--- config.mk ---
export PLATFORM = asap7
export DESIGN_NAME = mips_seq_divider
export DESIGN_NICKNAME = d
export VERILOG_FILES = /design/src/rtl/mips_div_pkg.sv /design/src/rtl/mips_seq_divider_div_step.sv /design/src/rtl/mips_seq_divider.sv
export SDC_FILE = /design/constraint.sdc
export NUM_CORES = 1
export LEC_CHECK = 0
export ABC_AREA = 0
export BUFFER_PORTS_ARGS = -buffer_cell BUFx4_ASAP7_75t_R
export CAP_MARGIN = 20
export CORE_ASPECT_RATIO = 1.25
export CORE_MARGIN = 1.2
export CORE_UTILIZATION = 30
export CORNER = WC
export CTS_CLUSTER_SIZE = 28
export DETAILED_ROUTE_END_ITERATION = 10
export PLACE_DENSITY = 0.57
export SYNTH_ARGS = -nofsm -noshare
export SYNTH_HDL_FRONTEND = slang
export SYNTH_SLANG_ARGS = --single-unit
--- constraint.sdc ---
# times in ps, capacitances in fF
create_clock -name clk -period 1590 [get_ports clk]
set_input_delay 159 -clock clk [delete_from_list [all_inputs] [get_ports clk]]
set_output_delay 159 -clock clk [all_outputs]
set_load 1 [all_outputs]
--- src/rtl/mips_div_pkg.sv ---
// Shared types and constants for the sequential MIPS DIV/DIVU unit.
package mips_div_pkg;

   localparam int unsigned WIDTH_DEFAULT = 32;
   localparam int unsigned CNT_W_DEFAULT = $clog2(WIDTH_DEFAULT + 1);

   typedef enum logic [1:0] {
      IDLE = 2'd0,
      RUN  = 2'd1,
      SIGN = 2'd2,
      DONE = 2'd3
   } div_state_t;

endpackage

--- src/rtl/mips_seq_divider_div_step.sv ---
// One restoring-division iteration: shift in the next dividend bit, trial-subtract, keep or restore.
module div_step #(
   parameter int unsigned WIDTH = 32
) (
   input  logic [WIDTH-1:0] rem,
   input  logic [WIDTH-1:0] quo,
   input  logic [WIDTH-1:0] dvs,
   output logic [WIDTH-1:0] rem_next,
   output logic [WIDTH-1:0] quo_next
);

   logic [WIDTH:0] shifted;
   logic [WIDTH:0] diff;

   // Remainder stays below dvs, so the shifted value always fits in WIDTH+1 bits.
   always_comb begin
      shifted  = {rem, quo[WIDTH-1]};
      diff     = shifted - {1'b0, dvs};
      quo_next = {quo[WIDTH-2:0], ~diff[WIDTH]};
      rem_next = diff[WIDTH] ? shifted[WIDTH-1:0] : diff[WIDTH-1:0];
   end

endmodule

--- src/rtl/mips_seq_divider.sv ---
// Iterative restoring divider for DIV/DIVU: one quotient bit per clock, results held for LO/HI.
module mips_seq_divider
   import mips_div_pkg::*;
#(
   parameter int unsigned WIDTH = WIDTH_DEFAULT
) (
   input  logic             clk,
   input  logic             rst_n,
   input  logic             start,
   input  logic             is_signed,
   input  logic [WIDTH-1:0] dividend,
   input  logic [WIDTH-1:0] divisor,
   output logic             busy,
   output logic             done,
   output logic [WIDTH-1:0] quotient,
   output logic [WIDTH-1:0] remainder,
   output logic             div_by_zero
);

   localparam int unsigned CNT_W = $clog2(WIDTH + 1);

   div_state_t       state, state_nxt;
   logic             accept;
   logic [CNT_W-1:0] cnt;
   logic [WIDTH-1:0] rem_q, quo_q, dvs_q;
   logic [WIDTH-1:0] rem_next, quo_next;
   logic [WIDTH-1:0] dividend_abs, divisor_abs;
   logic             qneg, rneg;

   div_step #(.WIDTH(WIDTH)) u_step (
      .rem      (rem_q),
      .quo      (quo_q),
      .dvs      (dvs_q),
      .rem_next (rem_next),
      .quo_next (quo_next)
   );

   always_ff @(posedge clk or negedge rst_n) begin
      if (!rst_n) state <= IDLE;
      else        state <= state_nxt;
   end

   // Next state; a start is only honoured while no division is in flight.
   always_comb begin
      state_nxt    = state;
      accept       = 1'b0;
      dividend_abs = (is_signed && dividend[WIDTH-1]) ? -dividend : dividend;
      divisor_abs  = (is_signed && divisor[WIDTH-1])  ? -divisor  : divisor;
      case (state)
         IDLE, DONE: begin
            state_nxt = IDLE;
            if (start) begin
               accept    = 1'b1;
               state_nxt = (divisor == '0) ? DONE : RUN;
            end
         end
         RUN:     if (cnt == CNT_W'(1)) state_nxt = SIGN;
         SIGN:    state_nxt = DONE;
         default: state_nxt = IDLE;
      endcase
   end

   // Operand, iteration and result registers.
   always_ff @(posedge clk or negedge rst_n) begin
      if (!rst_n) begin
         cnt         <= '0;
         rem_q       <= '0;
         quo_q       <= '0;
         dvs_q       <= '0;
         qneg        <= 1'b0;
         rneg        <= 1'b0;
         quotient    <= '0;
         remainder   <= '0;
         div_by_zero <= 1'b0;
         busy        <= 1'b0;
         done        <= 1'b0;
      end else begin
         busy <= (state_nxt == RUN) || (state_nxt == SIGN);
         done <= (state_nxt == DONE);
         if (accept) begin
            rem_q <= '0;
            quo_q <= dividend_abs;
            dvs_q <= divisor_abs;
            cnt   <= CNT_W'(WIDTH);
            qneg  <= is_signed && (dividend[WIDTH-1] ^ divisor[WIDTH-1]);
            rneg  <= is_signed && dividend[WIDTH-1];
            if (divisor == '0) begin
               quotient    <= '1;
               remainder   <= dividend;
               div_by_zero <= 1'b1;
            end
         end else if (state == RUN) begin
            rem_q <= rem_next;
            quo_q <= quo_next;
            cnt   <= cnt - CNT_W'(1);
         end else if (state == SIGN) begin
            quotient    <= qneg ? -quo_q : quo_q;
            remainder   <= rneg ? -rem_q : rem_q;
            div_by_zero <= 1'b0;
         end
      end
   end

endmodule

==> impl_metrics.ini, run 1 <==
[timing]
slew_headroom_pct = 22.28
drv_slew = 0
worst_pin_slew_ps = 248.7
setup_viol = 0
rsz0062_at_grt = no
worst_clock_skew_ps = 9.496
min_period_ps = 962.6
finalSetupTns_ps = 0
min_period_over_period_pct = 60.54
fmax_mhz = 1039
final_hold_viol_count = 0
hold-worst-slack_ps = 44.46
setup_ws_ps = 627.4

[detailed_routing]
drtIter0Drc = 366
avgRoutedWirePerCell_um = 2.432
drt-m2-wl_um = 1939
drtPass1Iterations = 4
wl_m4_um = 312
num_vias = 14460
drc = 0
final_antenna_net_count = 0
wl_m3_um = 2382
wirelength_um = 4749
avgViaCountPerCell = 7.405

[floorplanning]
die-area_um2 = 798.5
rows = 106
die_h_um = 31.29
die_width_um = 25.52
io_pins = 135
initial_utilization_pct = 30.36
coreArea_um2 = 659.9

[finish]
regArea_um2 = 65.58
syn_to_final_growth_pct = 13.64
num_antenna_cells = 0
nets = 1797
multiInputGateArea_um2 = 119.4
n_fill_cell = 3147
stdcell_count = 1953
drive_gt1_share_pct = 38.94

[global_routing]
grt_start_max_net_pins = 70
grt_pass1_wl_um = 7227
grtUsageTotal_pct = 7.115
grt_overflow = 0
grt_pass1_vias = 13140

[synthesis]
synth_area_um2 = 200.4
synth_warnings = 1
ys_seq_elements = 173
synthArstFlopShare_pct = 100.0
yosys.area.top_type = DFFASRHQNx1
yosys_most_used_dff = DFFASRHQNx1
yosys-top-cells-area = DFFASRHQNx1 33%, XNOR2x2 11%, AO21x1 5.3%
synthCells = 1506
synth_top_cell_area_share_pct = 32.73
synth_seq_area_share_pct = 32.73
post_synth.cell_area_avg_um2 = 0.1330
yosysUniqueCellTypes = 41

[placement]
pre_cts_ws_ps = 520.5
dp_hpwl_um = 3691
gp_congestion = 0.5532
dp.cells = 1921
portBuffers = 134

[clocking]
clockBufferDepth = 2
cts_inserted_buffers = 17
clk_pin_slew_ps = 19
cts_root_buffer = BUFx8
cts_setup_buffers = 0
htree_levels = 4
cts_resized = 0
cts_tree = done
clk_latency_ps = 116
cts.sinks = 173
cts_hold_buf = 0

[worst_setup_path]
cp-end-kind = register
slowest_delay_ps = 98
worstPathCellList = BUFx4 -> OR5x1 -> OR4x1 -> OR3x1 -> OR4x1 -> OR4x1 -> OR2x2 -> OA21x2 -> BUFx5 -> INVx4 -> OA211x2 -> AO21x2
cp_data_arrival_time_ps = 1035
cp-start-kind = input port
path_class = in -> reg
crit_top_cell = OR4x1
worst-path-max-fanout = 50
crit_slowest_cell = BUFx5
critPathRequiredTime_ps = 1662

[pwr]
power_density_nw_per_um2 = 4120
vdd_drop_max_v = 0.001293
p_leak_nw = 2425
p_total_mw = 0.9382

[run]
cap_viol_max_count = 0

[run_status]
status = complete, no violations

[min_path]
hp-class = in -> async
==> path summary, 6_finish.rpt <==
kind	start	end	slack [ps]	cells past startpoint
max	divisor[3]	remainder[25]$_DFFE_PN0P_	627	12
min	rst_n	quotient[10]$_DFFE_PN0P_	44	1
max reg2reg	rem_q[0]$_DFFE_PN0P_	rem_q[10]$_DFFE_PN0P_	660	12
min reg2reg	quotient[17]$_DFFE_PN0P_	quotient[17]$_DFFE_PN0P_	83	1
max in group asynchronous	rst_n	rem_q[25]$_DFFE_PN0P_	1197	3
min in group clk	dividend[30]	quo_q[30]$_DFFE_PN0P_	76	2
==> area by class of cell <==
cell class / count / area share (%)
timing repair buffer: 149 / 6.595
sequential: 173 / 28.80
tap: 212 / 2.715
clock buffer: 26 / 3.029
inverter: 148 / 2.862
tie: 173 / 3.323
multi-input combinational: 1066 / 52.44
clock inverter: 6 / 0.2305
==> sequential cells by signal, summed over array words and instances, names as in the netlist <==
signal	count
busy	1
cnt	6
div_by_zero	1
done	1
dvs_q	32
qneg	1
quo_q	32
quotient	32
rem_q	32
remainder	32
rneg	1
state	2
==> cells in the mapped netlist, types with 18 or more instances <==
library cell  count
OR3x1            64
BUFx2           113
AO21x1          122
XOR2x2           30
OR2x2            41
AND3x1           63
AO32x1           30
NAND2x1         101
AND2x2           86
OAI21x1          36
DFFASRHQNx1     173
INVx1           147
OA211x2          71
AOI22x1          33
OA21x2           94
OR4x1            18
AOI21x1          30
XNOR2x2         137
==> layer usage <==
layer | vias to the layer above | global-route usage [%] | part of all wire [%]
M7 | - | 0 | 0
M6 | 0 | 0 | 0
M5 | 2 | 1.711 | 2.4
M4 | 68 | 1.381 | 6.6
M3 | 602 | 14.96 | 50
M2 | 8293 | 16.41 | 41
M1 | 5496 | - | -
==> layout by cell type, fill, tap and decap left out, types with 4 or more instances in the layout <==
cell,n
AND3x1,63
AND4x1,16
OR4x1,18
BUFx10,4
AO21x1,122
AOI21x1,30
BUFx8,6
OR2x2,41
BUFx16f,16
OA21x2,94
AO32x1,30
AO31x2,5
OA222x2,8
MAJx2,11
OA211x2,71
AO21x2,4
AND2x2,86
TIEHIx1,173
OAI21x1,36
INVx1,147
XOR2x2,30
AO22x1,6
BUFx2,10
AO221x1,13
NOR2x1,14
OR5x1,7
OR3x1,64
AND5x1,9
NAND2x1,101
AO211x2,4
AOI22x1,33
DFFASRHQNx1,173
BUFx4,133
XNOR2x2,137
==> where the power goes <==
part	switching [mW]	internal, mW
Sequential	0.0687	0.173
Clock	0.0426	0.0730
Combinational	0.251	0.327
==> logic make-up after synthesis <==
family	Yosys count	share of synthesized area (%)
AOI/OAI and AO/OA	465	26.39
and+or+nand+nor	422	19.01
buffers and inverters	266	7.655
DFF	173	32.73
xor gates and xnor gates	167	13.37
adders and majority gates	12	0.8222
other	1	0.02183
==> worst max-delay path, delay by kind of cell <==
family | cells | cell delay [ps]
buffers and inverters | 3 | 233
AOI/OAI and AO/OA | 3 | 155
and+or+nand+nor | 6 | 455
==> through the flow <==
stage	utilization, %	cell area (um^2)
2_1_floorplan	-	207.9
3_3_place_gp	33.38	220.3
3_5_place_dp	33.38	220.3
4_1_cts	34.50	227.7
5_1_grt	34.50	227.7
6_report	34.50	227.7
Power figures use the tool's default switching activity.
==> run 2: changes to the inputs <==
PLACE_DENSITY = 0.59   (was 0.57)
clock period = 837 ps   (was 1590 ps; I/O delays follow)
==> run 2 against run 1 <==
Register-to-register slack lost 600 ps. Clock skew grew 1.7 ps. Largest power group unchanged. First-iteration DRC count grew 40%. Total power grew 91%. Critical path depth grew 1. Routed wire length shrank 0.11%. Cell count grew 1.2%. Non-clock buffer count grew 24. Sequential cell count is the same. Sequential power grew 86%.
==> impl_metrics.ini, run 2 (synthesis results as in run 1) <==
[run_status]
status = complete, no violations

[pwr]
p_switching_mw = 0.6929
vdd_drop_max_v = 0.002282
p_leak_nw = 2464
p_total_mw = 1.790
p_int_mw = 1.095
p_comb_share_pct = 62.8
swShare_pct = 38.70
p_clk_share_pct = 12.0
power_density_nw_per_um2 = 7791
power_frac_seq_pct = 25.2

[clocking]
clk_latency_ps = 119
clockBufferDepth = 2
cts_inserted_buffers = 17
clk_pin_slew_ps = 21
cts_resized = 0
cts_tree = done
htree_levels = 4
cts.sinks = 173
cts_setup_buffers = 0
cts_root_buffer = BUFx8

[timing]
final_hold_viol_count = 0
slew_headroom_pct = 25.64
worst_clock_skew_ps = 11.22
drv_slew = 0
fmax_mhz = 1287
setup_viol = 0
finalSetupTns_ps = 0
rsz0062_at_grt = no
min_period_over_period_pct = 92.82
worst_pin_slew_ps = 237.9
min_period_ps = 776.9

[global_routing]
grt_pass1_wl_um = 7250
grt_overflow = 0
grtUsageTotal_pct = 7.106
grt_start_max_net_pins = 68
grt_pass1_vias = 13330

[floorplanning]
initial_utilization_pct = 30.36
io_pins = 135
die-area_um2 = 798.5
die_h_um = 31.29
rows = 106
die_width_um = 25.52
coreArea_um2 = 659.9

[detailed_routing]
drc = 0
num_vias = 14790
avgRoutedWirePerCell_um = 2.401
final_antenna_net_count = 0
wl_m4_um = 410
avgViaCountPerCell = 7.483
drtIter0Drc = 511
wl_m3_um = 2348
drtPass1Iterations = 4
wirelength_um = 4744
drt-m2-wl_um = 1872

[placement]
dp.cells = 1942
gp_congestion = 0.5734
portBuffers = 134
dp_hpwl_um = 3686

[worst_setup_path]
crit_slowest_cell = XNOR2x2
worst-path-max-fanout = 28
critPathRequiredTime_ps = 939
cp-end-kind = register
r2r_slack_ps = 60
reg2reg_from = dvs_q[0]$_DFFE_PN0P_
worstPathCellList = INVx1 -> NAND2x1 -> FAx1 -> INVx1 -> MAJx2 -> AO21x1 -> AO21x1 -> AO211x2 -> AO211x2 -> XNOR2x2 -> BUFx6f -> OR3x1 -> AO32x1
reg2regPathDepth = 13
cp-start-kind = register
cp.buffers_inverters = 3
crit_family = compound AO/OA/AOI/OAI gates
cp_data_arrival_time_ps = 879
path_class = reg -> reg
r2r-end = rem_q[6]$_DFFE_PN0P_
slowest_delay_ps = 99

[finish]
nets = 1821
num_antenna_cells = 0
stdcell_count = 1976
drive_gt1_share_pct = 39.74
final_cell_mix = 173 x DFFASRHQNx1, 173 x TIEHIx1, 147 x INVx1
syn_to_final_growth_pct = 14.69

[min_path]
hp-class = in -> async

[run]
cap_viol_max_count = 0
-- run 2: cell count changes in the layout (fill, tap and decap cells not counted), sizes merged --
cell	before	now
BUF	175	199
CKINVDC	0	1
INV	154	152
-- run 2: metrics by stage --
step / hold slack [ps] / setup slack (ps) / utilization [%] / cell area [um^2]
CTS: 4.002 / 64.83 / 34.82 / 229.8
global placement: 82.87 / 57.25 / 33.67 / 222.2
detailed placement: 83.81 / 55.84 / 33.67 / 222.2
finish: 1.643 / 60.08 / 34.82 / 229.8
floorplan: 55.45 / 122.3 / - / 207.9
global route: 4.726 / 37.01 / 34.82 / 229.8
-- run 2: final cells by class --
cell class	count	area [um^2]
Tie cell	173	7.567
Clock buffer	26	6.692
Tap cell	212	6.182
Timing Repair Buffer	173	17.13
Fill cell	3142	430.1
Clock inverter	5	0.7290
Multi-Input combinational cell	1066	119.4
Inverter	148	6.517
Sequential cell	173	65.58
-- run 2: repair_timing --
item | CTS | global route
endpoints found under the hold margin | 41 | 0
hold buffers | 3 | 0
setup endpoints to repair | 0 | 0
-- run 2: power groups by stage --
stage | sequential (mW) | clock [mW] | combinational, mW
global route | 0.461 | 0.225 | 1.18
CTS | 0.451 | 0.218 | 1.12
global placement | 0.453 | 0 | 1.11
floorplan | 0.408 | 0 | 1.03
detailed placement | 0.454 | 0 | 1.12
finish | 0.451 | 0.216 | 1.12
-- run 2: per-layer routing --
metal	GRT usage [%]	vias to the layer above	part of all wire [%]
M1	-	5543	-
M3	14.64	740	49
M5	1.575	0	2.4
M4	1.565	83	8.6
M7	0	-	0
M2	16.69	8421	39
M6	0	0	0
-- run 2: worst max path at each step --
stage | start | end | slack [ps] | cells past startpoint
2_1_floorplan | rem_q[0]$_DFFE_PN0P_ | rem_q[16]$_DFFE_PN0P_ | 122 | 14
3_3_place_gp | divisor[3] | remainder[8]$_DFFE_PN0P_ | 57 | 11
3_5_place_dp | divisor[3] | remainder[1]$_DFFE_PN0P_ | 56 | 11
4_1_cts | dvs_q[0]$_DFFE_PN0P_ | rem_q[6]$_DFFE_PN0P_ | 65 | 13
5_1_grt | dvs_q[0]$_DFFE_PN0P_ | rem_q[11]$_DFFE_PN0P_ | 37 | 13
6_report | dvs_q[0]$_DFFE_PN0P_ | rem_q[6]$_DFFE_PN0P_ | 60 | 13
==> run 3: changes to the inputs <==
CORE_ASPECT_RATIO = 1.1   (was 1.25)
clock period = 630 ps   (was 837 ps; I/O delays follow)
==> run 3 against run 2 <==
The run now ends with setup timing unresolved. Worst setup slack worse by 79 ps. First-iteration DRC count decreased by 20%. Count of clock-buffer cells in the layout fell by 5. Cell count up 6.1%. Clock power rose by 33%. Non-clock buffer count rose by 134. Routed wire length grew 9.5%. Combinational power is 49% higher. Critical path type unchanged.
==> impl_metrics.ini, run 3 (synthesis results as in run 1) <==
[floorplanning]
rows = 99
die_h_um = 29.51
die_width_um = 27.04
coreArea_um2 = 656.8
initial_utilization_pct = 30.51
io_pins = 135
die-area_um2 = 797.8

[worst_setup_path]
worstPathCellList = INVx2 -> NAND2x2 -> FAx1 -> INVx1 -> MAJx2 -> AO21x1 -> AO21x2 -> AO211x2 -> AO211x2 -> XNOR2x2 -> BUFx6f -> AO222x2 -> INVx1
reg2reg_from = dvs_q[0]$_DFFE_PN0P_
r2r_slack_ps = -19
crit_start = dvs_q[0]$_DFFE_PN0P_
cp_data_arrival_time_ps = 734
cp-start-kind = register
cp-end-kind = register
reg2regPathDepth = 13
worst-path-max-fanout = 15
path_class = reg -> reg
crit_slowest_cell = DFFASRHQNx1
cp.buffers_inverters = 4
r2r-end = quo_q[0]$_DFFE_PN0P_
crit_family = compound AO/OA/AOI/OAI gates
critPathRequiredTime_ps = 715
slowest_delay_ps = 98

[placement]
gp_congestion = 0.5740
dp_hpwl_um = 4165
dp.cells = 2052
portBuffers = 134

[detailed_routing]
drtIter0Drc = 407
wl_m3_um = 2631
wl_m4_um = 397
avgViaCountPerCell = 7.389
final_antenna_net_count = 0
avgRoutedWirePerCell_um = 2.477
num_vias = 15490
drtPass1Iterations = 4
drc = 0
wirelength_um = 5194
drt-m2-wl_um = 2021

[clocking]
cts_tree = done
clk_pin_slew_ps = 20
htree_levels = 4
clockBufferDepth = 2
cts.sinks = 173
clk_latency_ps = 120
cts_inserted_buffers = 17
cts_root_buffer = BUFx8

[timing]
setup_viol = 28
slew_headroom_pct = 24.85
drv_slew = 0
final_hold_viol_count = 0
fmax_mhz = 1542
worst_pin_slew_ps = 240.5
min_period_ps = 648.7
finalSetupTns_ps = -230.4
min_period_over_period_pct = 103.0
rsz0062_at_grt = yes
hold-worst-slack_ps = 5.345
worst_clock_skew_ps = 9.992
setup_ws_ps = -18.69

[global_routing]
grtUsageTotal_pct = 7.793
grt_overflow = 0
grt_pass1_vias = 13880
grt_pass1_wl_um = 7776
grt_start_max_net_pins = 75

[run_status]
status = complete, but fails checks
violations = setup timing

[finish]
nets = 1955
num_antenna_cells = 0
drive_gt1_share_pct = 44.23
final_cell_mix = 173 x DFFASRHQNx1, 173 x TIEHIx1, 145 x INVx1
fin_util_pct = 36.65
stdcell_count = 2097
syn_to_final_growth_pct = 20.11

[pwr]
vdd_drop_max_v = 0.003443
p_total_mw = 2.519
power_density_nw_per_um2 = 10470
p_leak_nw = 2652

[min_path]
hp-class = in -> async

[run]
cap_viol_max_count = 0
## run 3: cell count changes in the layout (fill, tap and decap cells not counted), moves of 3 or more
cell,previous run,this run
BUFx10,4,1
BUFx2,31,141
BUFx3,4,15
BUFx6f,6,15
CKINVDCx6p67,0,3
## run 3: worst max-delay path by stage
| stage | endpoint | slack [ps] | depth (start not counted) |
|---|---|---|---|
| floorplan | remainder[28]$_DFFE_PN0P_ | -41 | 12 |
| detailed placement | quotient[0]$_DFFE_PN0P_ | -53 | 11 |
| finish | quo_q[0]$_DFFE_PN0P_ | -19 | 13 |
| global route | rem_q[29]$_DFFE_PN0P_ | -44 | 13 |
| CTS | rem_q[24]$_DFFE_PN0P_ | -15 | 13 |
| global placement | quotient[0]$_DFFE_PN0P_ | -52 | 11 |
## run 3: where the power goes
group	total (mW)	internal, mW	switching (mW)
sequential	0.563	0.437	0.126
combinational	1.67	0.929	0.736
clock	0.288	0.170	0.119
total	2.52	1.54	0.981
## run 3: worst register-to-register path, stage by stage (launching register included)
cell and delay, ps:
DFFASRHQNx1 98, INVx2 26, NAND2x2 17, FAx1 42
INVx1 26, MAJx2 48, AO21x1 38, AO21x2 42
AO211x2 42, AO211x2 41, XNOR2x2 62, BUFx6f 50
AO222x2 68, INVx1 15
## run 3: metrics by stage
stage	instance area (um^2)	worst slack [ps]
finish	240.7	-18.69
global route	240.7	-44.22
CTS	240.1	-14.96
detailed placement	231.6	-52.91
global placement	231.6	-52.48
floorplan	208.6	-41.00
## run 3: layout make-up
class | instances | area [um^2]
repair buffers | 307 | 27.82
inverters | 148 | 6.576
fillers | 3197 | 416.1
well taps | 198 | 5.774
clock buffers | 21 | 6.036
flip-flops and latches | 173 | 65.58
tie cells | 173 | 7.567
clock inverters | 11 | 1.837
multi-input cells | 1066 | 119.5
## run 3: routing by layer
metal,vias to the layer above,share of wire (%),GRT usage [%]
M1,5812,-,-
M2,8814,39,17.97
M3,765,51,16.18
M4,103,7.6,1.892
M5,0,2.8,1.849
M6,0,0,0
M7,-,0,0
## run 3: timing repair
item / 4_1_cts / 5_1_grt
pin swaps: 0 / 6
hold buffers: 5 / 0
setup buffers: 3 / 4
endpoints found under the setup margin: 20 / 35
gates cloned: 0 / 1
hold endpoints to repair: 51 / 0
